This run uses the IHP SG13G2 PDK with a modified .lib file. The gates' delay, capacitance and power values were changed, so the results differ from those of the original IHP SG13G2. The other PDK files (.lef, .gds, wire RC) are unchanged.

==> src/rtl/fetch_unit.sv <==
// fetch_unit: IF stage of the 5-stage MIPS pipeline.
//
// Owns the PC and fetches from a variable-latency instruction memory over a
// req/ack handshake. It holds its outputs on hazard stalls and redirects on
// branches and jumps. When no instruction is ready it emits a NOP bubble. In the
// cycle after a redirect is sampled it pulses Flush_Ctrl so IF/ID drops the
// wrong-path slot.
//
// Ports:
//   clk, rst_n                 clock, synchronous active-low reset
//   stall                      hazard hold of IF outputs and PC
//   branch_taken/branch_target branch redirect (wins over jump)
//   jump/jump_target           jump redirect
//   imem_req/imem_addr         fetch request and address
//   imem_ack/imem_rdata        read data valid / instruction word
//   PC_out, instr_out          PC+4 and instruction word to IF/ID
//   fetch_valid                instr_out is a real fetched instruction
//   Flush_Ctrl                 one-cycle flush pulse to IF/ID
module fetch_unit #(
  parameter logic [31:0] RESET_PC  = 32'h0000_3000,
  parameter logic [31:0] NOP_INSTR = 32'h0000_0000
) (
  input  logic        clk,
  input  logic        rst_n,
  input  logic        stall,
  input  logic        branch_taken,
  input  logic [31:0] branch_target,
  input  logic        jump,
  input  logic [31:0] jump_target,
  output logic        imem_req,
  output logic [31:0] imem_addr,
  input  logic        imem_ack,
  input  logic [31:0] imem_rdata,
  output logic [31:0] PC_out,
  output logic [31:0] instr_out,
  output logic        fetch_valid,
  output logic        Flush_Ctrl
);

  typedef enum logic [1:0] {StFetch, StFull, StDrain} state_e;

  state_e      state_q;
  logic [31:0] pc_q;
  logic [31:0] drain_addr_q;
  logic [31:0] buf_q;
  logic [31:0] buf_pc_q;

  logic        redirect;
  logic [31:0] target;
  logic [31:0] pc_plus4;

  always_comb begin
    redirect = branch_taken | jump;
    target   = (branch_taken ? branch_target : jump_target) & ~32'h0000_0003;
    pc_plus4 = pc_q + 32'd4;
  end

  // Both are simple selects of registered state.
  always_comb begin
    imem_req  = (state_q != StFull);
    imem_addr = (state_q == StDrain) ? drain_addr_q : pc_q;
  end

  always_ff @(posedge clk) begin
    if (!rst_n) begin
      state_q      <= StFetch;
      pc_q         <= RESET_PC;
      drain_addr_q <= 32'h0;
      buf_q        <= 32'h0;
      buf_pc_q     <= 32'h0;
      PC_out       <= 32'h0;
      instr_out    <= NOP_INSTR;
      fetch_valid  <= 1'b0;
      Flush_Ctrl   <= 1'b0;
    end else begin
      Flush_Ctrl <= redirect;
      unique case (state_q)
        StFetch: begin
          if (redirect) begin
            pc_q        <= target;
            PC_out      <= 32'h0;
            instr_out   <= NOP_INSTR;
            fetch_valid <= 1'b0;
            // An outstanding request must still complete; park its address.
            if (!imem_ack) begin
              drain_addr_q <= pc_q;
              state_q      <= StDrain;
            end
          end else if (imem_ack && !stall) begin
            instr_out   <= imem_rdata;
            PC_out      <= pc_plus4;
            fetch_valid <= 1'b1;
            pc_q        <= pc_plus4;
          end else if (imem_ack) begin
            // Stalled: catch the word in the skid buffer, outputs hold.
            buf_q    <= imem_rdata;
            buf_pc_q <= pc_plus4;
            pc_q     <= pc_plus4;
            state_q  <= StFull;
          end else if (!stall) begin
            PC_out      <= 32'h0;
            instr_out   <= NOP_INSTR;
            fetch_valid <= 1'b0;
          end
        end
        StFull: begin
          if (redirect) begin
            pc_q        <= target;
            PC_out      <= 32'h0;
            instr_out   <= NOP_INSTR;
            fetch_valid <= 1'b0;
            state_q     <= StFetch;
          end else if (!stall) begin
            instr_out   <= buf_q;
            PC_out      <= buf_pc_q;
            fetch_valid <= 1'b1;
            state_q     <= StFetch;
          end
        end
        StDrain: begin
          PC_out      <= 32'h0;
          instr_out   <= NOP_INSTR;
          fetch_valid <= 1'b0;
          if (redirect) pc_q <= target;
          if (imem_ack) state_q <= StFetch;
        end
        default: state_q <= StFetch;
      endcase
    end
  end

endmodule

==> config.mk <==
export PLATFORM = ihp-sg13g2
export DESIGN_NAME = fetch_unit
export DESIGN_NICKNAME = d
export VERILOG_FILES = /design/src/rtl/fetch_unit.sv
export SDC_FILE = /design/constraint.sdc
export NUM_CORES = 1
export LEC_CHECK = 0
export BUFFER_PORTS_ARGS = -buffer_cell sg13g2_buf_2
export CORE_ASPECT_RATIO = 1.25
export CORE_MARGIN = 25
export CORE_UTILIZATION = 62
export CTS_CLUSTER_DIAMETER = 200
export CTS_CLUSTER_SIZE = 4
export DETAILED_ROUTE_END_ITERATION = 8
export GPL_TIMING_DRIVEN = 0
export LIB_FILES = /design/modified/sg13g2_stdcell_typ_1p20V_25C.lib
export PLACE_DENSITY_LB_ADDON = 0.08
export SLEW_MARGIN = 0
export SYNTH_ARGS = -nofsm -noshare
export SYNTH_HDL_FRONTEND = slang
export SYNTH_SLANG_ARGS = --single-unit
==> constraint.sdc <==
create_clock -name clk -period 1.9 [get_ports clk]
set_clock_uncertainty 0.1 [all_clocks]
set_input_delay 0.38 -clock clk [delete_from_list [all_inputs] [get_ports clk]]
set_output_delay 0.38 -clock clk [all_outputs]
set_load 0.02 [all_outputs]
==> ihp-sg13g2_excerpts/config.mk <==
# From ihp-sg13g2/config.mk (excerpt)
# A value set with ?= is a default, which the design's own settings replace.
export DONT_USE_CELLS += \
sg13g2_lgcp_1 \
sg13g2_sighold \
sg13g2_slgcp_1 \
sg13g2_dfrbp_2
export IO_PLACER_V ?= Metal2
export IO_PLACER_H ?= Metal3
export MIN_ROUTING_LAYER    ?= Metal2
export MAX_ROUTING_LAYER    ?= Metal5
==> ihp-sg13g2_excerpts/tech.lef <==
# From ihp-sg13g2/lef/sg13g2_tech.lef (excerpt)
LAYER Metal1
  TYPE ROUTING ;
  DIRECTION HORIZONTAL ;
  PITCH 0.42 ;
  WIDTH 0.16 ;
END Metal1
LAYER Metal2
  TYPE ROUTING ;
  DIRECTION VERTICAL ;
  PITCH 0.48 ;
  WIDTH 0.20 ;
END Metal2
LAYER Metal3
  TYPE ROUTING ;
  DIRECTION HORIZONTAL ;
  PITCH 0.42 ;
  WIDTH 0.20 ;
END Metal3
LAYER Metal4
  TYPE ROUTING ;
  DIRECTION VERTICAL ;
  PITCH 0.48 ;
  WIDTH 0.20 ;
END Metal4
LAYER Metal5
  TYPE ROUTING ;
  DIRECTION HORIZONTAL ;
  PITCH 0.42 ;
  WIDTH 0.20 ;
END Metal5
# From ihp-sg13g2/lef/sg13g2_stdcell.lef (excerpt)
SITE CoreSite
  CLASS CORE ;
  SIZE 0.48 BY 3.78 ;
END CoreSite
==> ihp-sg13g2_excerpts/setRC.tcl <==
# From ihp-sg13g2/setRC.tcl (excerpt)
# kohm/um and pF/um, for estimates until the routed wires are extracted.
set_layer_rc -layer Metal2 -resistance 2.53519E-03 -capacitance 1.69121E-04
set_layer_rc -layer Metal3 -resistance 1.54329E-03 -capacitance 1.82832E-04
set_layer_rc -layer Metal4 -resistance 6.31424E-04 -capacitance 1.66454E-04
set_layer_rc -layer Metal5 -resistance 6.84051E-04 -capacitance 8.57431E-05
set_wire_rc -signal -resistance 2.07259E-03 -capacitance 1.73072E-04
set_wire_rc -clock -resistance 2.48603E-03 -capacitance 1.44812E-04
==> ihp-sg13g2_excerpts/modified/cells.lib <==
/* modified .lib: these are not the original PDK's values */
/* Excerpt of the modified library that the flow read. Cells: for some kinds of gate, the type with
   the most total area after synthesis of the first run. It also covers part of the worst setup path
   after layout of the first run. Some of that path's arcs have their delay table, with only the
   index points near the path's slews and loads. Where several tables fit an arc's edges, the
   slowest sets its delay; tables that set no delay on this path are left out. The other tables are
   samples, cut to their first index points. Other cells, attributes and tables are omitted. */
/* /design/modified/sg13g2_stdcell_typ_1p20V_25C.lib (modified) */
library (sg13g2_stdcell_typ_1p20V_25C) {
  delay_model : table_lookup;
  capacitive_load_unit (1,pf);
  leakage_power_unit : "1pW";
  time_unit : "1ns";
  voltage_unit : "1V";
  nom_voltage : 1.2;
  power_lut_template (POWER_7x7ds1) {
    variable_1 : input_transition_time;
    variable_2 : total_output_net_capacitance;
  }
  lu_table_template (TIMING_DELAY_7x7ds1) {
    variable_1 : input_net_transition;
    variable_2 : total_output_net_capacitance;
  }
  power_lut_template (passive_POWER_7x1ds1) {
    variable_1 : input_transition_time;
  }
  cell (sg13g2_a21oi_1) {
    area : 9.072;
    cell_leakage_power : 219.796;
    pin (Y) {
      direction : "output";
      function : "!((A1*A2)+B1)";
      max_capacitance : 0.3;
      timing () {
        related_pin : "A1";
        timing_sense : negative_unate;
        timing_type : combinational;
        cell_rise (TIMING_DELAY_7x7ds1) {
          index_1 ("0.0186, 0.0966");
          index_2 ("0.001, 0.0234, 0.039");
          values ( \
            "0.0394046, 0.150111, 0.225738", \
            "0.0610242, 0.177376, 0.25336" \
          );
        }
      }
      internal_power () {
        related_pin : "B1";
        rise_power (POWER_7x7ds1) {
          index_1 ("0.0186, 0.0966");
          index_2 ("0.001, 0.0234, 0.039");
          values ( \
            "0.00171973, 0.00206285, 0.0020312", \
            "0.00167415, 0.00187201, 0.00190884" \
          );
        }
      }
    }
    pin (A1) {
      direction : "input";
      capacitance : 0.00289336;
    }
    pin (A2) {
      direction : "input";
      capacitance : 0.00292751;
    }
    pin (B1) {
      direction : "input";
      capacitance : 0.00276316;
    }
  }
  cell (sg13g2_and2_1) {
    area : 9.072;
    cell_leakage_power : 266.963;
    pin (X) {
      direction : "output";
      function : "(A*B)";
      max_capacitance : 0.3;
      timing () {
        related_pin : "A";
        timing_sense : positive_unate;
        timing_type : combinational;
        cell_rise (TIMING_DELAY_7x7ds1) {
          index_1 ("0.0186, 0.0966");
          index_2 ("0.001, 0.0234");
          values ( \
            "0.0510491, 0.104013", \
            "0.0758351, 0.129549" \
          );
        }
      }
    }
    pin (A) {
      direction : "input";
      capacitance : 0.00261884;
    }
    pin (B) {
      direction : "input";
      capacitance : 0.0026122;
    }
  }
  cell (sg13g2_buf_1) {
    area : 7.2576;
    cell_leakage_power : 209.602;
    pin (X) {
      direction : "output";
      function : "A";
      max_capacitance : 0.3;
      timing () {
        related_pin : "A";
        timing_sense : positive_unate;
        timing_type : combinational;
        cell_rise (TIMING_DELAY_7x7ds1) {
          index_1 ("0.0186, 0.0966, 0.174, 0.3294");
          index_2 ("0.001, 0.0234, 0.039, 0.0648, 0.108");
          values ( \
            "0.0357846, 0.0830268, 0.114402, 0.16619, 0.252698", \
            "0.0597415, 0.107444, 0.13887, 0.190577, 0.277217", \
            "0.0747274, 0.122961, 0.154327, 0.206121, 0.292645", \
            "0.0956938, 0.145947, 0.177254, 0.228814, 0.315237" \
          );
        }
      }
    }
    pin (A) {
      direction : "input";
      capacitance : 0.00226339;
    }
  }
  cell (sg13g2_buf_2) {
    area : 9.072;
    pin (X) {
      direction : "output";
      function : "A";
      max_capacitance : 0.6;
      timing () {
        related_pin : "A";
        timing_sense : positive_unate;
        timing_type : combinational;
        cell_rise (TIMING_DELAY_7x7ds1) {
          index_1 ("0.0186, 0.0966");
          index_2 ("0.001, 0.0468, 0.078");
          values ( \
            "0.0403692, 0.0908654, 0.122376", \
            "0.067326, 0.118601, 0.150077" \
          );
        }
        cell_fall (TIMING_DELAY_7x7ds1) {
          index_1 ("0.0186, 0.0966");
          index_2 ("0.001, 0.0468, 0.078");
          values ( \
            "0.0439543, 0.088249, 0.113548", \
            "0.0700767, 0.115307, 0.140668" \
          );
        }
      }
    }
    pin (A) {
      direction : "input";
      capacitance : 0.00261926;
    }
  }
  cell (sg13g2_buf_4) {
    area : 14.5152;
    pin (X) {
      direction : "output";
      function : "A";
      max_capacitance : 1.2;
      timing () {
        related_pin : "A";
        timing_sense : positive_unate;
        timing_type : combinational;
        cell_rise (TIMING_DELAY_7x7ds1) {
          index_1 ("0.0186, 0.0966");
          index_2 ("0.001, 0.0936");
          values ( \
            "0.0510211, 0.10546", \
            "0.0810446, 0.136335" \
          );
        }
      }
    }
    pin (A) {
      direction : "input";
      capacitance : 0.00370215;
    }
  }
  cell (sg13g2_dfrbpq_1) {
    area : 48.9888;
    cell_leakage_power : 755.564;
    pin (Q) {
      direction : "output";
      function : "IQ";
      max_capacitance : 0.3;
      timing () {
        related_pin : "CLK";
        timing_sense : non_unate;
        timing_type : rising_edge;
        cell_rise (TIMING_DELAY_7x7ds1) {
          index_1 ("0.0186, 0.0966, 0.174");
          index_2 ("0.001, 0.0234, 0.039");
          values ( \
            "0.143807, 0.203832, 0.243682", \
            "0.178372, 0.238926, 0.278883", \
            "0.201988, 0.26243, 0.302377" \
          );
        }
      }
    }
    pin (CLK) {
      direction : "input";
      capacitance : 0.00229883;
      internal_power () {
        rise_power (passive_POWER_7x1ds1) {
          index_1 ("0.0186, 0.0966, 0.174");
          values ( \
            "0.00695948, 0.00671611, 0.00673275" \
          );
        }
      }
    }
    pin (D) {
      direction : "input";
      capacitance : 0.00117828;
    }
    pin (RESET_B) {
      direction : "input";
      capacitance : 0.00422193;
    }
    ff (IQ,IQN) {
      clear : "RESET_B'";
      clocked_on : "CLK";
      next_state : "D";
    }
  }
  cell (sg13g2_inv_1) {
    area : 5.4432;
    cell_leakage_power : 139.867;
    pin (Y) {
      direction : "output";
      function : "!(A)";
      max_capacitance : 0.3;
      timing () {
        related_pin : "A";
        timing_sense : negative_unate;
        timing_type : combinational;
        cell_rise (TIMING_DELAY_7x7ds1) {
          index_1 ("0.0186, 0.0966, 0.174");
          index_2 ("0.001, 0.0234, 0.039");
          values ( \
            "0.0166574, 0.0687665, 0.103791", \
            "0.0322651, 0.103177, 0.139597", \
            "0.040062, 0.130434, 0.171102" \
          );
        }
      }
    }
    pin (A) {
      direction : "input";
      capacitance : 0.00306817;
    }
  }
  cell (sg13g2_mux2_1) {
    area : 18.144;
    cell_leakage_power : 559.19;
    pin (X) {
      direction : "output";
      function : "(!S*A0)+(S*A1)";
      max_capacitance : 0.3;
      timing () {
        related_pin : "S";
        timing_sense : negative_unate;
        timing_type : combinational;
        when : "(A0 * !A1)";
        cell_fall (TIMING_DELAY_7x7ds1) {
          index_1 ("0.0966, 0.174, 0.3294");
          index_2 ("0.001, 0.0234, 0.039");
          values ( \
            "0.122114, 0.168978, 0.194715", \
            "0.137219, 0.183999, 0.209841", \
            "0.158885, 0.205732, 0.231503" \
          );
        }
      }
      internal_power () {
        related_pin : "S";
        rise_power (POWER_7x7ds1) {
          index_1 ("0.0186, 0.0966, 0.174");
          index_2 ("0.001, 0.0234, 0.039");
          values ( \
            "0.0084414, 0.00879535, 0.00882093", \
            "0.00835645, 0.00869246, 0.00874677", \
            "0.00832743, 0.0085976, 0.00865489" \
          );
        }
      }
    }
    pin (A0) {
      direction : "input";
      capacitance : 0.00322544;
    }
    pin (A1) {
      direction : "input";
      capacitance : 0.00334615;
    }
    pin (S) {
      direction : "input";
      capacitance : 0.00585836;
    }
  }
  cell (sg13g2_nand2_1) {
    area : 7.2576;
    cell_leakage_power : 214.488;
    pin (Y) {
      direction : "output";
      function : "!(A*B)";
      max_capacitance : 0.3;
      timing () {
        related_pin : "A";
        timing_sense : negative_unate;
        timing_type : combinational;
        cell_rise (TIMING_DELAY_7x7ds1) {
          index_1 ("0.0186, 0.0966, 0.174");
          index_2 ("0.001, 0.0234, 0.039");
          values ( \
            "0.0145395, 0.0555906, 0.0832614", \
            "0.0279716, 0.0828883, 0.111546", \
            "0.0346748, 0.104517, 0.136598" \
          );
        }
      }
    }
    pin (A) {
      direction : "input";
      capacitance : 0.00268391;
    }
    pin (B) {
      direction : "input";
      capacitance : 0.00276965;
    }
  }
  cell (sg13g2_nor2_1) {
    area : 7.2576;
    cell_leakage_power : 116.093;
    pin (Y) {
      direction : "output";
      function : "!(A+B)";
      max_capacitance : 0.3;
    }
    pin (A) {
      direction : "input";
      capacitance : 0.00307109;
    }
    pin (B) {
      direction : "input";
      capacitance : 0.00294825;
    }
  }
  cell (sg13g2_nor2b_1) {
    area : 9.072;
    pin (Y) {
      direction : "output";
      function : "!(A+!B_N)";
      max_capacitance : 0.3;
      timing () {
        related_pin : "B_N";
        timing_sense : positive_unate;
        timing_type : combinational;
        cell_rise (TIMING_DELAY_7x7ds1) {
          index_1 ("0.0966, 0.174");
          index_2 ("0.001, 0.0234, 0.039");
          values ( \
            "0.0780175, 0.175369, 0.242021", \
            "0.0939719, 0.191457, 0.258085" \
          );
        }
      }
    }
    pin (A) {
      direction : "input";
      capacitance : 0.00295271;
    }
    pin (B_N) {
      direction : "input";
      capacitance : 0.00228859;
    }
  }
  cell (sg13g2_o21ai_1) {
    area : 9.072;
    cell_leakage_power : 222.886;
    pin (Y) {
      direction : "output";
      function : "!((A1+A2)*B1)";
      max_capacitance : 0.3;
      timing () {
        related_pin : "A1";
        timing_sense : negative_unate;
        timing_type : combinational;
        cell_rise (TIMING_DELAY_7x7ds1) {
          index_1 ("0.0186, 0.0966");
          index_2 ("0.001, 0.0234, 0.039");
          values ( \
            "0.0601573, 0.201264, 0.297886", \
            "0.0858135, 0.230429, 0.327305" \
          );
        }
      }
    }
    pin (A1) {
      direction : "input";
      capacitance : 0.00300068;
    }
    pin (A2) {
      direction : "input";
      capacitance : 0.00297313;
    }
    pin (B1) {
      direction : "input";
      capacitance : 0.00285657;
    }
  }
  cell (sg13g2_or4_1) {
    area : 14.5152;
    cell_leakage_power : 240.771;
    pin (X) {
      direction : "output";
      function : "(A+B+C+D)";
      max_capacitance : 0.3;
      timing () {
        related_pin : "A";
        timing_sense : positive_unate;
        timing_type : combinational;
        cell_rise (TIMING_DELAY_7x7ds1) {
          index_1 ("0.0186, 0.0966");
          index_2 ("0.001, 0.0234, 0.039");
          values ( \
            "0.0574175, 0.116612, 0.15417", \
            "0.0940355, 0.1531, 0.19067" \
          );
        }
      }
    }
    pin (A) {
      direction : "input";
      capacitance : 0.00305366;
    }
    pin (B) {
      direction : "input";
      capacitance : 0.00294664;
    }
    pin (C) {
      direction : "input";
      capacitance : 0.00290798;
    }
    pin (D) {
      direction : "input";
      capacitance : 0.0028111;
    }
  }
  cell (sg13g2_tiehi) {
    area : 7.2576;
    cell_leakage_power : 124.842;
    pin (L_HI) {
      direction : "output";
      function : "1";
    }
  }
  cell (sg13g2_xnor2_1) {
    area : 14.5152;
    cell_leakage_power : 409.011;
    pin (Y) {
      direction : "output";
      function : "!(A^B)";
      max_capacitance : 0.3;
      timing () {
        related_pin : "A";
        timing_sense : non_unate;
        timing_type : combinational;
        cell_rise (TIMING_DELAY_7x7ds1) {
          index_1 ("0.0186, 0.0966");
          index_2 ("0.001, 0.0234");
          values ( \
            "0.042429, 0.145404", \
            "0.0639115, 0.170495" \
          );
        }
      }
    }
    pin (A) {
      direction : "input";
      capacitance : 0.00517205;
    }
    pin (B) {
      direction : "input";
      capacitance : 0.00468125;
    }
  }
}
Results with the modified .lib:
=== Word-level counts from Yosys, hierarchy flattened ===
Cells that the tools add are included.

* Flip-flop bits (word level): 196
* Input port bits: 102
* Output and inout port bits: 99
* Word-level logic and storage cells: 71

* Add/subtract/negate cells: 1
* Equal/unequal tests: 12
* Muxes and demuxes: 34
* Bitwise gates (word level): 4
* Reduce and logical (&&, ||, !) cells: 11

{| class="wikitable"
|+ Operators with widths
! operator !! number
|-
| 2-to-1 mux 32 bit || 16
|-
| case mux 32 bit (3 select lines) || 2
|-
| case mux 32 bit (2 select lines) || 1
|-
| adder 32 x 3 -> 32 bit (second input constant) || 1
|-
| 2-to-1 mux 2 bit || 7
|-
| != test 3 bit (second input constant) || 4
|-
| != test 4 bit (second input constant) || 3
|-
| AND reduction 4 bit || 2
|-
| 2-to-1 mux 1 bit || 6
|-
| case mux 2 bit (3 select lines) || 1
|-
| AND reduction 3 bit || 2
|-
| AND reduction 5 bit || 1
|-
| != test 2 x 1 -> 1 bit (second input constant) || 2
|-
| inverter 1 bit || 3
|-
| case mux 1 bit (3 select lines) || 1
|-
| nonzero test 3 bit || 1
|-
| equality test 2 x 1 -> 1 bit (second input constant) || 1
|-
| equality test 2 bit (second input constant) || 1
|-
| logical NOT 2 bit || 1
|-
| != test 2 bit (second input constant) || 1
|-
| nonzero test 2 bit || 1
|-
| OR reduction 2 bit || 1
|-
| logical AND 1 bit || 1
|-
| logical NOT 1 bit || 1
|-
| OR 1 bit || 1
|}

=== Logic depth before layout (Yosys ltp) ===
Gate-level depths: netlist of the first run.

* Word-level depth: 5
* Depth in mapped cells: 9
* Depth with buffers taken out: 6

=== Worst setup path after synthesis of the first run ===
OpenSTA, ideal clock, no wires.

* Kind: input port to flip-flop
* Start point: input port branch_taken
* End point: register PC_out[2]
* Setup time: 0.114 ns
* Data arrival time: 0.971 ns
* Required time: 1.686 ns
* Path slack: 0.715 ns
* Stages: 8
* Buffers on the path: 4
* Cells stage by stage: buf_4 -> or3_1 -> o21ai_1 -> buf_2 -> buf_2 -> buf_1 -> a221oi_1 -> nor3_1

* Word-level cells in the longest chain between the ends: 3
* Elaborated cells between the ends (all ways): 8
* Those cells by class: 3 x eq/ne; 3 x mux; 1 x bitwise; 1 x reduce/logical

{| class="wikitable"
|+ Ends and longest elaborated chain
! what !! RTL line !! source
|-
| from (decl) || 26 || <nowiki>input logic branch_taken,</nowiki>
|-
| OR 1 bit * || 53 || <nowiki>redirect = branch_taken | jump;</nowiki>
|-
| != test 4 bit (no line) (tied with other cells) || n/a ||
|-
| AND reduction 4 bit (no line) / case mux 32 bit (3 select lines) (equally long branches) || n/a ||
|-
| to (signal assigned) || 91 || <nowiki>PC_out <= pc_plus4;</nowiki>
|-
| to (signal assigned) || 115 || <nowiki>PC_out <= buf_pc_q;</nowiki>
|-
| to (decl) || 34 || <nowiki>output logic [31:0] PC_out,</nowiki>
|}

Every way passes the cells marked *; elsewhere a longest branch is shown, timed or not.
A chain may end at the register's enable or synchronous reset.

=== Worst setup path in the final report of the first run ===
* Start point: register state_q[1]
* End point: output port imem_addr[18]

* Word-level cells in the longest chain between the ends: 2

{| class="wikitable"
|+ Ends and longest elaborated chain
! what !! RTL line !! source
|-
| from (decl) || 42 || <nowiki>state_e state_q;</nowiki>
|-
| from (signal assigned) || 66 || <nowiki>state_q <= StFetch;</nowiki>
|-
| from (signal assigned) || 87 || <nowiki>state_q <= StDrain;</nowiki>
|-
| from (signal assigned) || 99 || <nowiki>state_q <= StFull;</nowiki>
|-
| equality test 2 bit || 61 || <nowiki>imem_addr = (state_q == StDrain) ? drain_addr_q : pc_q;</nowiki>
|-
| 2-to-1 mux 32 bit || 61 ||
|-
| to (decl) || 31 || <nowiki>output logic [31:0] imem_addr,</nowiki>
|}

No other way between the ends.

=== The excerpt's cells in the synthesized netlist of the first run ===
{| class="wikitable"
|+ Instances and area
! cell !! number !! area (um^2)
|-
| dfrbpq_1 || 189 || 9258.9
|-
| a21oi_1 || 122 || 1106.8
|-
| mux2_1 || 60 || 1088.6
|-
| nand2_1 || 130 || 943.5
|-
| o21ai_1 || 100 || 907.2
|-
| nor2_1 || 119 || 863.7
|-
| buf_1 || 79 || 573.4
|-
| buf_2 || 41 || 372.0
|-
| xnor2_1 || 19 || 275.8
|-
| and2_1 || 30 || 272.2
|-
| buf_4 || 15 || 217.7
|-
| inv_1 || 17 || 92.5
|-
| or4_1 || 5 || 72.6
|-
| nor2b_1 || 4 || 36.3
|-
| tiehi || 1 || 7.3
|-
| types not in the excerpt (20) || 278 || 3211.0
|-
| all cells || 1209 || 19299.2
|}

=== Slew, load and delay along the final worst setup path of the first run ===
With extracted wires. A load is pins plus wire; the timer also models wire resistance, so a delay can differ from the table's value at that load.

* Kind: flip-flop to output port
* Launch clock arrival: 0.2584 ns

{| class="wikitable"
|+ Arc by arc
! cell !! arc !! edges !! input wire delay (ns) !! slew at the input (ns) !! fanout !! load capacitance (pF) !! arc delay (ns) !! output arrival (ns)
|-
| dfrbpq_1 || CLK -> Q || rise -> rise || 0.0000 || 0.0178 || 1 || 0.0058 || 0.1562 || 0.4146
|-
| buf_4 || A -> X || rise -> rise || 0.0000 || 0.0314 || 3 || 0.0141 || 0.0636 || 0.4783
|-
| buf_1 || A -> X || rise -> rise || 0.0001 || 0.0226 || 8 || 0.0406 || 0.1185 || 0.5969
|-
| nor2b_1 || B_N -> Y || rise -> rise || 0.0002 || 0.1226 || 1 || 0.0047 || 0.0993 || 0.6964
|-
| buf_4 || A -> X || rise -> rise || 0.0000 || 0.0430 || 3 || 0.0236 || 0.0737 || 0.7702
|-
| buf_1 || A -> X || rise -> rise || 0.0002 || 0.0288 || 8 || 0.0344 || 0.1079 || 0.8784
|-
| buf_1 || A -> X || rise -> rise || 0.0004 || 0.1048 || 3 || 0.0136 || 0.0881 || 0.9669
|-
| buf_2 || A -> X || rise -> rise || 0.0000 || 0.0468 || 8 || 0.0668 || 0.1191 || 1.0860
|-
| mux2_1 || S -> X || rise -> fall || 0.0040 || 0.1028 || 1 || 0.0066 || 0.1351 || 1.2251
|-
| buf_2 || A -> X || fall -> fall || 0.0001 || 0.0325 || 1 || 0.0232 || 0.0700 || 1.2951
|}

* Data arrival time: 1.2955 ns
* Required time: 1.4200 ns
* Path slack: 0.1245 ns

Results with the modified .lib:
==> results_dict.tcl, run 1 <==
set metrics [dict create \
    grt_pass1_vias 10850 \
    relSlewSlack 0.8936 \
    p_sw_frac 0.2372 \
    power_frac_comb 0.121 \
    drtPass1Iterations 5 \
    place.port_buffers 193 \
    numCtsBuffers 49 \
    cp_num_buf_inv 7 \
    taps 0 \
    crit_path_start_kind "flip-flop" \
    die_w_um 207.8 \
    ant_nets 0 \
    ir_worst_vdd_uv 7973 \
    final.setup.tns_ns 0 \
    core_area_um2 30260 \
    reg2regPathDepth 12 \
    avgSynthCellArea_um2 15.96 \
    clkPwrFrac 0.430 \
    h-tree-depth 5 \
    min_from "buf_q[14]$_SDFFE_PN0P_" \
    power_frac_seq 0.449 \
    placed_cell_area_um2 23180 \
    grt_pass1_wl_mm 82.27 \
    cts_sinks 189 \
    max_cap_violations 0 \
    drv_fanout 1 \
    fin_nets 1849 \
    die_h_um 247.3 \
    end_kind "primary output" \
    place_ws_ns 0.06006 \
    cpMostUsedCell "buf_1" \
    post-route-cell-area_um2 24710 \
    gr-total-overflow 0 \
    min_path_type "flip-flop to flip-flop" \
    hold_path_depth 2 \
    rrSetupSlack_ns 0.33 \
    fp-row-count 51 \
    worstReg2RegEnd "PC_out[17]$_SDFFE_PN0P_" \
    die_area_um2 51380 \
    final.setup.worst_slack_ns 0.1245 \
    hold_ws_ns 0.1530 \
    drt-initial-drc-count 1188 \
    cp.arrival_ns 1.30 \
    cts.path.max_buffers 3 \
    utilization 0.8168 \
    slew_viol_final 0 \
    crit_path_start "state_q[1]$_SDFFE_PN0P_" \
    hold_viol 0 \
    rsz0062_at_grt "no" \
    critical_path.max_stage_delay_ns 0.16 \
    initial_core_util 0.6378 \
    clk_latency_ns 0.26 \
    antenna-diode-count 0 \
    status "finished with violations" \
    num_vias 11370 \
    ys.warnings.count 1 \
    dp_hpwl_mm 44.82 \
    wl_mm 55.93 \
    gp_congestion 0.5673 \
    syn_inst 1209 \
    antenna_found_initial 0 \
    period_share 0.9345 \
    setup_viol 0 \
    power_switching_mw 1.884 \
    worstPathCellList "buf_4, buf_1, nor2b_1, buf_4, buf_1, buf_1, buf_2, mux2_1, buf_2" \
    grt_max_degree 17 \
    syn_to_final_growth_pct 28.05 \
    num_io_pins 201 \
    tightest_slew_ns 0.2669 \
    worstPathRequired_ns 1.42 \
    synth-seq-cells 189 \
    drive_above_1_share 0.1814 \
    ys_seq_area_frac 0.4798 \
    violations "max-fanout violations" \
    clk_pin_slew_ns 0.02 \
    fmax_mhz 563.2 \
    rr_startpoint "state_q[1]$_SDFFE_PN0P_" \
    power_leakage_nw 988.4 \
    critical_path_class "flip-flop to primary output" \
    syn_area_um2 19300 \
    ys_types 35 \
    min_period_ns 1.775 \
    tritoncts "done" \
    root_buffer "buf_8" \
    vias_per_cell 6.504 \
    hold_path_end "buf_q[14]$_SDFFE_PN0P_" \
    powerDensity_nw_per_um2 321.4 \
    worst-path-max-fanout 8 \
    wl_per_cell_um 32.00 \
    drc 0 \
    internal-power_mw 6.058 \
    cp_slowest_cell "dfrbpq_1" \
    track_usage 0.1439 \
    crit_family "buffers and inverters" \
]
-- registers in the layout, summed over array words and instances (netlist names) --
signal and count:
buf_q 32, drain_addr_q 30, instr_out 32, fetch_valid 1, state_q 2, Flush_Ctrl 1
buf_pc_q 30, PC_out 31, pc_q 30
-- per-stage QoR --
stage	total power [mW]	cells
finish	7.943	1748
global route	8.198	1748
CTS	7.905	1748
detailed placement	4.515	1696
global placement	4.437	1591
floorplan	4.120	1398
-- logic make-up after synthesis --
| family | count (synthesis) | share of synthesized area |
|---|---|---|
| xor gates and xnor gates | 25 | 0.01880 |
| muxes | 60 | 0.05641 |
| and+or+nand+nor | 476 | 0.2136 |
| DFF | 189 | 0.4798 |
| buffers and inverters | 159 | 0.07277 |
| AOI/OAI and AO/OA | 298 | 0.1579 |
| other | 2 | 0.0007521 |
-- worst max path at each step --
stage	to	depth (start not counted)
floorplan	PC_out[2]$_SDFFE_PN0P_	8
global placement	pc_q[20]$_SDFFE_PN0P_	7
detailed placement	pc_q[20]$_SDFFE_PN0P_	10
CTS	imem_addr[18]	9
global route	imem_addr[18]	9
finish	imem_addr[18]	9
-- final cells by class --
cell class / count / area (um2)
Sequential cell: 189 / 9259
Timing Repair Buffer: 298 / 2517
Fill cell: 1225 / 5545
Tie cell: 191 / 1386
Clock buffer: 52 / 1526
Multi-Input combinational cell: 859 / 8622
Inverter: 18 / 99.79
Buffer: 141 / 1305
-- what timing repair did --
action                                  4_1_cts  5_1_grt
hold buffers                                  0        0
gates resized for setup                       0        2
setup buffers                                 0        0
endpoints found under the setup margin        0        8
-- power by group through the flow --
| stage | Sequential (mW) | Combinational, mW | Clock, mW |
|---|---|---|---|
| 6_report | 3.57 | 0.963 | 3.41 |
| 5_1_grt | 3.58 | 1.05 | 3.57 |
| 2_1_floorplan | 3.60 | 0.522 | 0 |
| 3_5_place_dp | 3.58 | 0.930 | 0 |
| 3_3_place_gp | 3.58 | 0.858 | 0 |
| 4_1_cts | 3.57 | 0.939 | 3.40 |
-- synthesized netlist by cell type --
cell type / count / area [um2]
or4_1: 5 / 72.58
nand2_2: 1 / 10.89
o21ai_1: 100 / 907.2
nand2b_1: 15 / 136.1
buf_2: 41 / 372.0
xor2_1: 6 / 87.09
and2_1: 30 / 272.2
nor2_1: 119 / 863.7
and4_1: 8 / 116.1
a221oi_1: 52 / 754.8
nor4_2: 5 / 108.9
or3_1: 1 / 12.70
xnor2_1: 19 / 275.8
nand3_1: 37 / 335.7
nor2_2: 2 / 21.77
inv_1: 17 / 92.53
buf_4: 15 / 217.7
mux2_1: 60 / 1089
dfrbpq_1: 189 / 9259
nor3_2: 2 / 32.66
a22oi_1: 14 / 151.9
nand4_1: 26 / 283.0
a21oi_1: 122 / 1107
tiehi: 1 / 7.258
and3_1: 9 / 114.3
a21o_1: 10 / 127.0
nand2_1: 130 / 943.5
tielo: 1 / 7.258
nor2b_1: 4 / 36.29
buf_8: 6 / 141.5
buf_1: 79 / 573.4
or2_1: 7 / 63.50
nor4_1: 10 / 108.9
inv_2: 1 / 7.258
nor3_1: 65 / 589.7
-- worst min-delay path, delay by kind of cell, from the launching register on --
kind | cells | cell delay (ns)
and+or+nand+nor | 1 | 0.03
DFF | 1 | 0.15
AOI/OAI and AO/OA | 1 | 0.04
-- metal layers --
metal   GRT usage  vias up  wire length [um]
Metal5          0        -               100
Metal4    0.01934       19              6515
Metal3     0.2057      806             22850
Metal2     0.3679     5264             26460
Metal1          -     5280                 -
-- cells in the final DEF, fill, tap and decap left out, drive strengths merged, types with 37 or more instances in the layout --
| cell type | synthesis | final |
|---|---|---|
| buf | 141 | 491 |
| dfrbpq | 189 | 189 |
| tiehi | 1 | 189 |
| nand2 | 131 | 131 |
| a21oi | 122 | 122 |
| nor2 | 121 | 121 |
| o21ai | 100 | 100 |
| nor3 | 67 | 67 |
| mux2 | 60 | 60 |
| a221oi | 52 | 52 |
| nand3 | 37 | 37 |
(Power assumes the default switching activity.)
==> run 2, diff against run 1 <==
--- a/config.mk
+++ b/config.mk
@@ -6,15 +6,15 @@
 export NUM_CORES = 1
 export LEC_CHECK = 0
 export BUFFER_PORTS_ARGS = -buffer_cell sg13g2_buf_2
-export CORE_ASPECT_RATIO = 1.25
 export CORE_MARGIN = 25
-export CORE_UTILIZATION = 62
+export CORE_UTILIZATION = 52
 export CTS_CLUSTER_DIAMETER = 200
 export CTS_CLUSTER_SIZE = 4
 export DETAILED_ROUTE_END_ITERATION = 8
 export GPL_TIMING_DRIVEN = 0
 export LIB_FILES = /design/modified/sg13g2_stdcell_typ_1p20V_25C.lib
 export PLACE_DENSITY_LB_ADDON = 0.08
+export SKIP_LAST_GASP = 1
 export SLEW_MARGIN = 0
 export SYNTH_ARGS = -nofsm -noshare
 export SYNTH_HDL_FRONTEND = slang
Results with the modified .lib:
==> run 2 against run 1 <==
Net effect: the run still ends with max-fanout violations unresolved; first-iteration DRC count decreased by 25%; global-route usage decreased by 2.1 points; design area unchanged; final cell count unchanged; hold slack worse by 0.0045 ns; via count fell by 6.2%; critical path depth is the same; fmax fell by 1.8%; sequential share of layout area unchanged; wire length fell by 1.9%; die area grew 15%; utilization down 14 points; critical path type unchanged; largest cell class unchanged; largest power group unchanged.
==> results_dict.tcl, run 2 (synthesis gave the netlist of run 1 again) <==
set metrics [dict create \
    critical_path_class "flip-flop to primary output" \
    taps 0 \
    power_leakage_nw 1725 \
    fp-row-count 50 \
    p_sw_frac 0.2365 \
    initial_core_util 0.5319 \
    cts.path.max_buffers 3 \
    antenna_found_initial 0 \
    num_vias 10670 \
    worstPathRequired_ns 1.42 \
    violations "max-fanout violations" \
    core_area_um2 36290 \
    drv_fanout 1 \
    numCtsBuffers 49 \
    final_cell_mix "236 x buf_2, 189 x dfrbpq_1, 189 x tiehi" \
    wl_per_cell_um 31.39 \
    cp.arrival_ns 1.33 \
    hold_viol 0 \
    fin_nets 1849 \
    antenna-diode-count 0 \
    reg_top3 "buf_q x32, instr_out x32, PC_out x31" \
    min_path_type "flip-flop to flip-flop" \
    rr_startpoint "state_q[1]$_SDFFE_PN0P_" \
    max_cap_violations 0 \
    p_total_mw 7.937 \
    setup_viol 0 \
    wl_metal2_mm 26.25 \
    die_w_um 242.7 \
    worst-path-max-fanout 8 \
    slew_viol_final 0 \
    drt-initial-drc-count 895 \
    tightest_slew_ns 0.2608 \
    hold_path_depth 2 \
    final.setup.tns_ns 0 \
    cts_setup_buffers 0 \
    clk_latency_ns 0.26 \
    period_share 0.9513 \
    drive_above_1_share 0.1814 \
    crit_path_start_kind "flip-flop" \
    root_buffer "buf_8" \
    powerDensity_nw_per_um2 321.1 \
    drtPass1Iterations 5 \
    clk_pin_slew_ns 0.02 \
    drc 0 \
    rrSetupSlack_ns 0.37 \
    place.port_buffers 193 \
    route.metal4.wl_mm 3.054 \
    die_h_um 242.7 \
    die_area_um2 58880 \
    vias_per_cell 6.102 \
    ir_worst_vdd_uv 7532 \
    grt_max_degree 17 \
    highest_layer "Metal5" \
    track_usage 0.1224 \
    min_period_ns 1.808 \
    power_frac_comb 0.120 \
    gr-total-overflow 0 \
    wl_mm 54.87 \
    final_common_cell "buf_2" \
    ant_nets 0 \
    power_frac_seq 0.449 \
    dp_hpwl_mm 44.61 \
    metal3WireLength_mm 25.46 \
    syn_to_final_growth_pct 28.05 \
    internal-power_mw 6.058 \
    grt_pass1_vias 10850 \
    num-fill-cells 1857 \
    fmax_mhz 553.2 \
    tritoncts "done" \
    num_io_pins 201 \
    worstReg2RegEnd "PC_out[28]$_SDFFE_PN0P_" \
    clkPwrFrac 0.430 \
    rsz0062_at_grt "no" \
    power_switching_mw 1.877 \
    gp_congestion 0.5629 \
    status "finished with violations" \
    cts_sinks 189 \
    relSlewSlack 0.8960 \
    grt_pass1_wl_mm 80.86 \
    hold_ws_ns 0.1485 \
    reg2regPathDepth 12 \
    min_from "buf_q[6]$_SDFFE_PN0P_" \
    hold_path_end "buf_q[6]$_SDFFE_PN0P_" \
    h-tree-depth 5 \
    end_kind "primary output" \
]
## run 2: final cells by class
class	count	area [um2]	area share
multi-input combinational	859	8622	0.3489
tie	191	1386	0.05609
timing repair buffer	298	2517	0.1018
buffer	141	1305	0.05279
sequential	189	9259	0.3746
inverter	18	99.79	0.004038
clock buffer	52	1526	0.06174
## run 2: worst max path at each step
stage	start	end	slack, ns
2_1_floorplan	branch_taken	PC_out[2]$_SDFFE_PN0P_	0.71
3_3_place_gp	branch_taken	pc_q[20]$_SDFFE_PN0P_	0.39
3_5_place_dp	branch_taken	pc_q[20]$_SDFFE_PN0P_	0.02
4_1_cts	state_q[1]$_SDFFE_PN0P_	imem_addr[11]	0.001
5_1_grt	state_q[1]$_SDFFE_PN0P_	imem_addr[11]	0.01
6_report	state_q[1]$_SDFFE_PN0P_	imem_addr[11]	0.09
## run 2: metrics by stage
step / area (um2) / util / setup WS [ns] / cells
after detailed placement: 23180 / 0.6389 / 0.01835 / 1696
final: 24710 / 0.6811 / 0.09244 / 1748
after CTS: 24710 / 0.6810 / 0.001371 / 1748
after floorplan: 20670 / - / 0.7147 / 1398
after global routing: 24710 / 0.6811 / 0.01066 / 1748
after global placement: 22420 / 0.6179 / 0.3924 / 1591
## run 2: worst max-delay path: stages (launching register included)
cell and delay, ns:
dfrbpq_1 0.15, buf_4 0.06, buf_1 0.10, nor2b_1 0.10, buf_4 0.08, buf_1 0.11, buf_1 0.11, buf_2 0.14
mux2_1 0.14, buf_2 0.07
## run 2: power by group through the flow
stage	logic [mW]	registers (mW)	clock network [mW]
final	0.956	3.57	3.41
after global routing	1.05	3.57	3.60
after CTS	0.943	3.57	3.43
after detailed placement	0.937	3.59	0
after global placement	0.876	3.58	0
after floorplan	0.522	3.60	0
## run 2: routing by layer
metal	vias to the layer above	global-route usage
Metal5	-	0.0005913
Metal1	5293	-
Metal3	435	0.2038
Metal2	4927	0.2914
Metal4	12	0.002891
## run 2: timing repair
action,4_1_cts,5_1_grt
resized for setup,0,2
hold buffers,0,0
endpoints found under the setup margin,0,13
==> run 3, diff against run 2 <==
--- a/config.mk
+++ b/config.mk
@@ -5,6 +5,7 @@
 export SDC_FILE = /design/constraint.sdc
 export NUM_CORES = 1
 export LEC_CHECK = 0
+export ABC_AREA = 1
 export BUFFER_PORTS_ARGS = -buffer_cell sg13g2_buf_2
 export CORE_MARGIN = 25
 export CORE_UTILIZATION = 52
Results with the modified .lib:
==> run 3 against run 2 <==
Net effect: the run still ends with max-fanout violations unresolved; register-to-register slack worse by 0.02 ns; hold slack better by 0.0012 ns; final cell count up 4.1%; design area down 3.8%; global-route usage down 0.84 points; synthesized cell count up 7.3%; critical endpoint is now imem_addr[16]; largest cell class unchanged; largest power group unchanged; highest routed layer unchanged.
==> results_dict.tcl, run 3 <==
set metrics [dict create \
    grt_pass1_wl_mm 74.43 \
    num-fill-cells 1768 \
    worstPathRequired_ns 1.42 \
    drc 0 \
    initial_core_util 0.5313 \
    final_cell_mix "220 x inv_1, 207 x o21ai_1, 197 x buf_2" \
    grt_pass1_vias 10120 \
    synth_top_area_frac 0.5014 \
    root_buffer "buf_8" \
    hold_viol 0 \
    hold_ws_ns 0.1497 \
    hold_buffers 0 \
    min_period_ns 1.783 \
    setup_viol 0 \
    max_cap_violations 0 \
    synth.area.top_cells "dfrbpq_1 50%, o21ai_1 10%, nand2_1 6.9%, inv_1 6.5%, a21oi_1 6.4%" \
    cts_sinks 189 \
    yosysTopAreaCell "dfrbpq_1" \
    use_metal2 0.2852 \
    clk_latency_ns 0.26 \
    antenna-diode-count 0 \
    gr-total-overflow 0 \
    power_switching_mw 2.033 \
    fmax_mhz 560.8 \
    relSlewSlack 0.9057 \
    tritoncts "done" \
    period_share 0.9385 \
    wl_mm 49.64 \
    syn_area_um2 18470 \
    track_usage 0.1141 \
    wl_per_cell_um 27.27 \
    worst-path-max-fanout 8 \
    place.port_buffers 193 \
    reg_top3 "buf_q x32, instr_out x32, PC_out x31" \
    placed_cell_area_um2 22240 \
    metal3_usage 0.1770 \
    ys.warnings.count 1 \
    drv_fanout 1 \
    powerDensity_nw_per_um2 345.2 \
    cts_setup_buffers 0 \
    p_sw_frac 0.2478 \
    die_w_um 238.5 \
    crit_path_start_kind "flip-flop" \
    clk_pin_slew_ns 0.02 \
    critical_path.max_stage_delay_ns 0.20 \
    internal-power_mw 6.170 \
    end_kind "primary output" \
    synthTopCellsByCount "220 x inv_1, 207 x o21ai_1, 189 x dfrbpq_1" \
    gp_congestion 0.5527 \
    min_path_type "flip-flop to flip-flop" \
    dp.cells 1768 \
    drive_above_1_share 0.1495 \
    synth-seq-cells 189 \
    num_vias 10180 \
    avgSynthCellArea_um2 14.24 \
    dp_hpwl_mm 40.12 \
    cts.path.max_buffers 3 \
    final.setup.tns_ns 0 \
    die_area_um2 56860 \
    syn_to_final_growth_pct 28.69 \
    fp-row-count 49 \
    drt-initial-drc-count 784 \
    numCtsBuffers 49 \
    ys_types 31 \
    cp.arrival_ns 1.30 \
    syn_inst 1297 \
    violations "max-fanout violations" \
    power_leakage_nw 1664 \
    slew_viol_final 0 \
    multi_input_area_um2 7209 \
    ant_nets 0 \
    ir_worst_vdd_uv 9231 \
    rsz0062_at_grt "no" \
    taps 0 \
    vias_per_cell 5.596 \
    final_common_cell "inv_1" \
    drtPass1Iterations 4 \
    cp_slowest_cell "dfrbpq_1" \
    grt_use_metal4 0.005793 \
    instances_no_fill 1820 \
    yosys.cell_count.top_type "inv_1" \
    power_frac_comb 0.136 \
    status "finished with violations" \
    ys_seq_area_frac 0.5014 \
    h-tree-depth 5 \
    post-route-cell-area_um2 23770 \
    seqCellArea_um2 9259 \
    critical_path_class "flip-flop to primary output" \
    worstPathCellList "inv_1, nor2_1, buf_1, buf_1, buf_2, buf_1, buf_1, o21ai_1, buf_2" \
    power_frac_seq 0.450 \
    ys.flop_type "dfrbpq_1" \
    grt_max_degree 17 \
    num_io_pins 201 \
    fin_nets 1921 \
    antenna_found_initial 0 \
    busiest_layer "Metal2" \
    core_area_um2 34760 \
    clkPwrFrac 0.414 \
    tightest_slew_ns 0.2365 \
    die_h_um 238.5 \
    cpMostUsedCell "buf_1" \
]
-- run 3: cell families after synthesis --
| logic type | after synthesis | synth area share |
|---|---|---|
| compound gates | 381 | 0.1926 |
| xor+xnor | 21 | 0.01651 |
| buf+inv | 325 | 0.1076 |
| flops | 189 | 0.5014 |
| mux | 21 | 0.02063 |
| other cells | 2 | 0.0007860 |
| simple gates | 358 | 0.1605 |
-- run 3: timing repair --
action                                 4_1_cts  5_1_grt
pin swaps                                    0        0
setup endpoints to repair                    1        4
endpoints found under the hold margin        0        0
gates resized for setup                      1        1
-- run 3: power by group through the flow --
stage / combinational (mW) / sequential (mW) / clock (mW)
final: 1.12 / 3.69 / 3.40
after global routing: 1.25 / 3.71 / 3.58
after floorplan: 0.579 / 3.74 / 0
after detailed placement: 1.10 / 3.71 / 0
after global placement: 1.03 / 3.70 / 0
after CTS: 1.11 / 3.69 / 3.41
-- run 3: final cells by class --
type,instances,share of cell area
clock buffer,52,0.06420
sequential,189,0.3896
multi-input combinational,781,0.3033
inverter,225,0.05191
buffer,100,0.03168
tie,191,0.05833
timing repair buffer,282,0.1010
-- run 3: worst paths after layout --
| check | startpoint | end | slack (ns) | depth (start not counted) |
|---|---|---|---|---|
| max reg2reg | state_q[1]$_SDFFE_PN0P_ | PC_out[5]$_SDFFE_PN0P_ | 0.35 | 13 |
| min reg2reg | drain_addr_q[6]$_SDFFE_PN0P_ | drain_addr_q[6]$_SDFFE_PN0P_ | 0.15 | 2 |
| min | drain_addr_q[6]$_SDFFE_PN0P_ | drain_addr_q[6]$_SDFFE_PN0P_ | 0.15 | 2 |
| max | state_q[1]$_SDFFE_PN0P_ | imem_addr[16] | 0.12 | 9 |
-- run 3: routing by layer --
| layer | share of wire | wire, um |
|---|---|---|
| Metal5 | 0.00083 | 41 |
| Metal3 | 0.43 | 21340 |
| Metal2 | 0.51 | 25380 |
| Metal4 | 0.058 | 2866 |
-- run 3: through the flow --
stage               setup slack (ns)  power [mW]  utilization
floorplan                     0.6135       4.314            -
global placement              0.2290       4.730       0.6211
detailed placement           0.06205       4.810       0.6397
CTS                          0.05545       8.216       0.6836
global route                 0.01215       8.539       0.6837
finish                        0.1169       8.205       0.6837
-- run 3: worst max-delay path: cells and delay by family, from the launching register on --
kind	cells	cell delay, ns
AND/OR/NAND/NOR	1	0.05
AO/OA/AOI/OAI	1	0.08
buffers and inverters	7	0.70
flip-flops	1	0.20
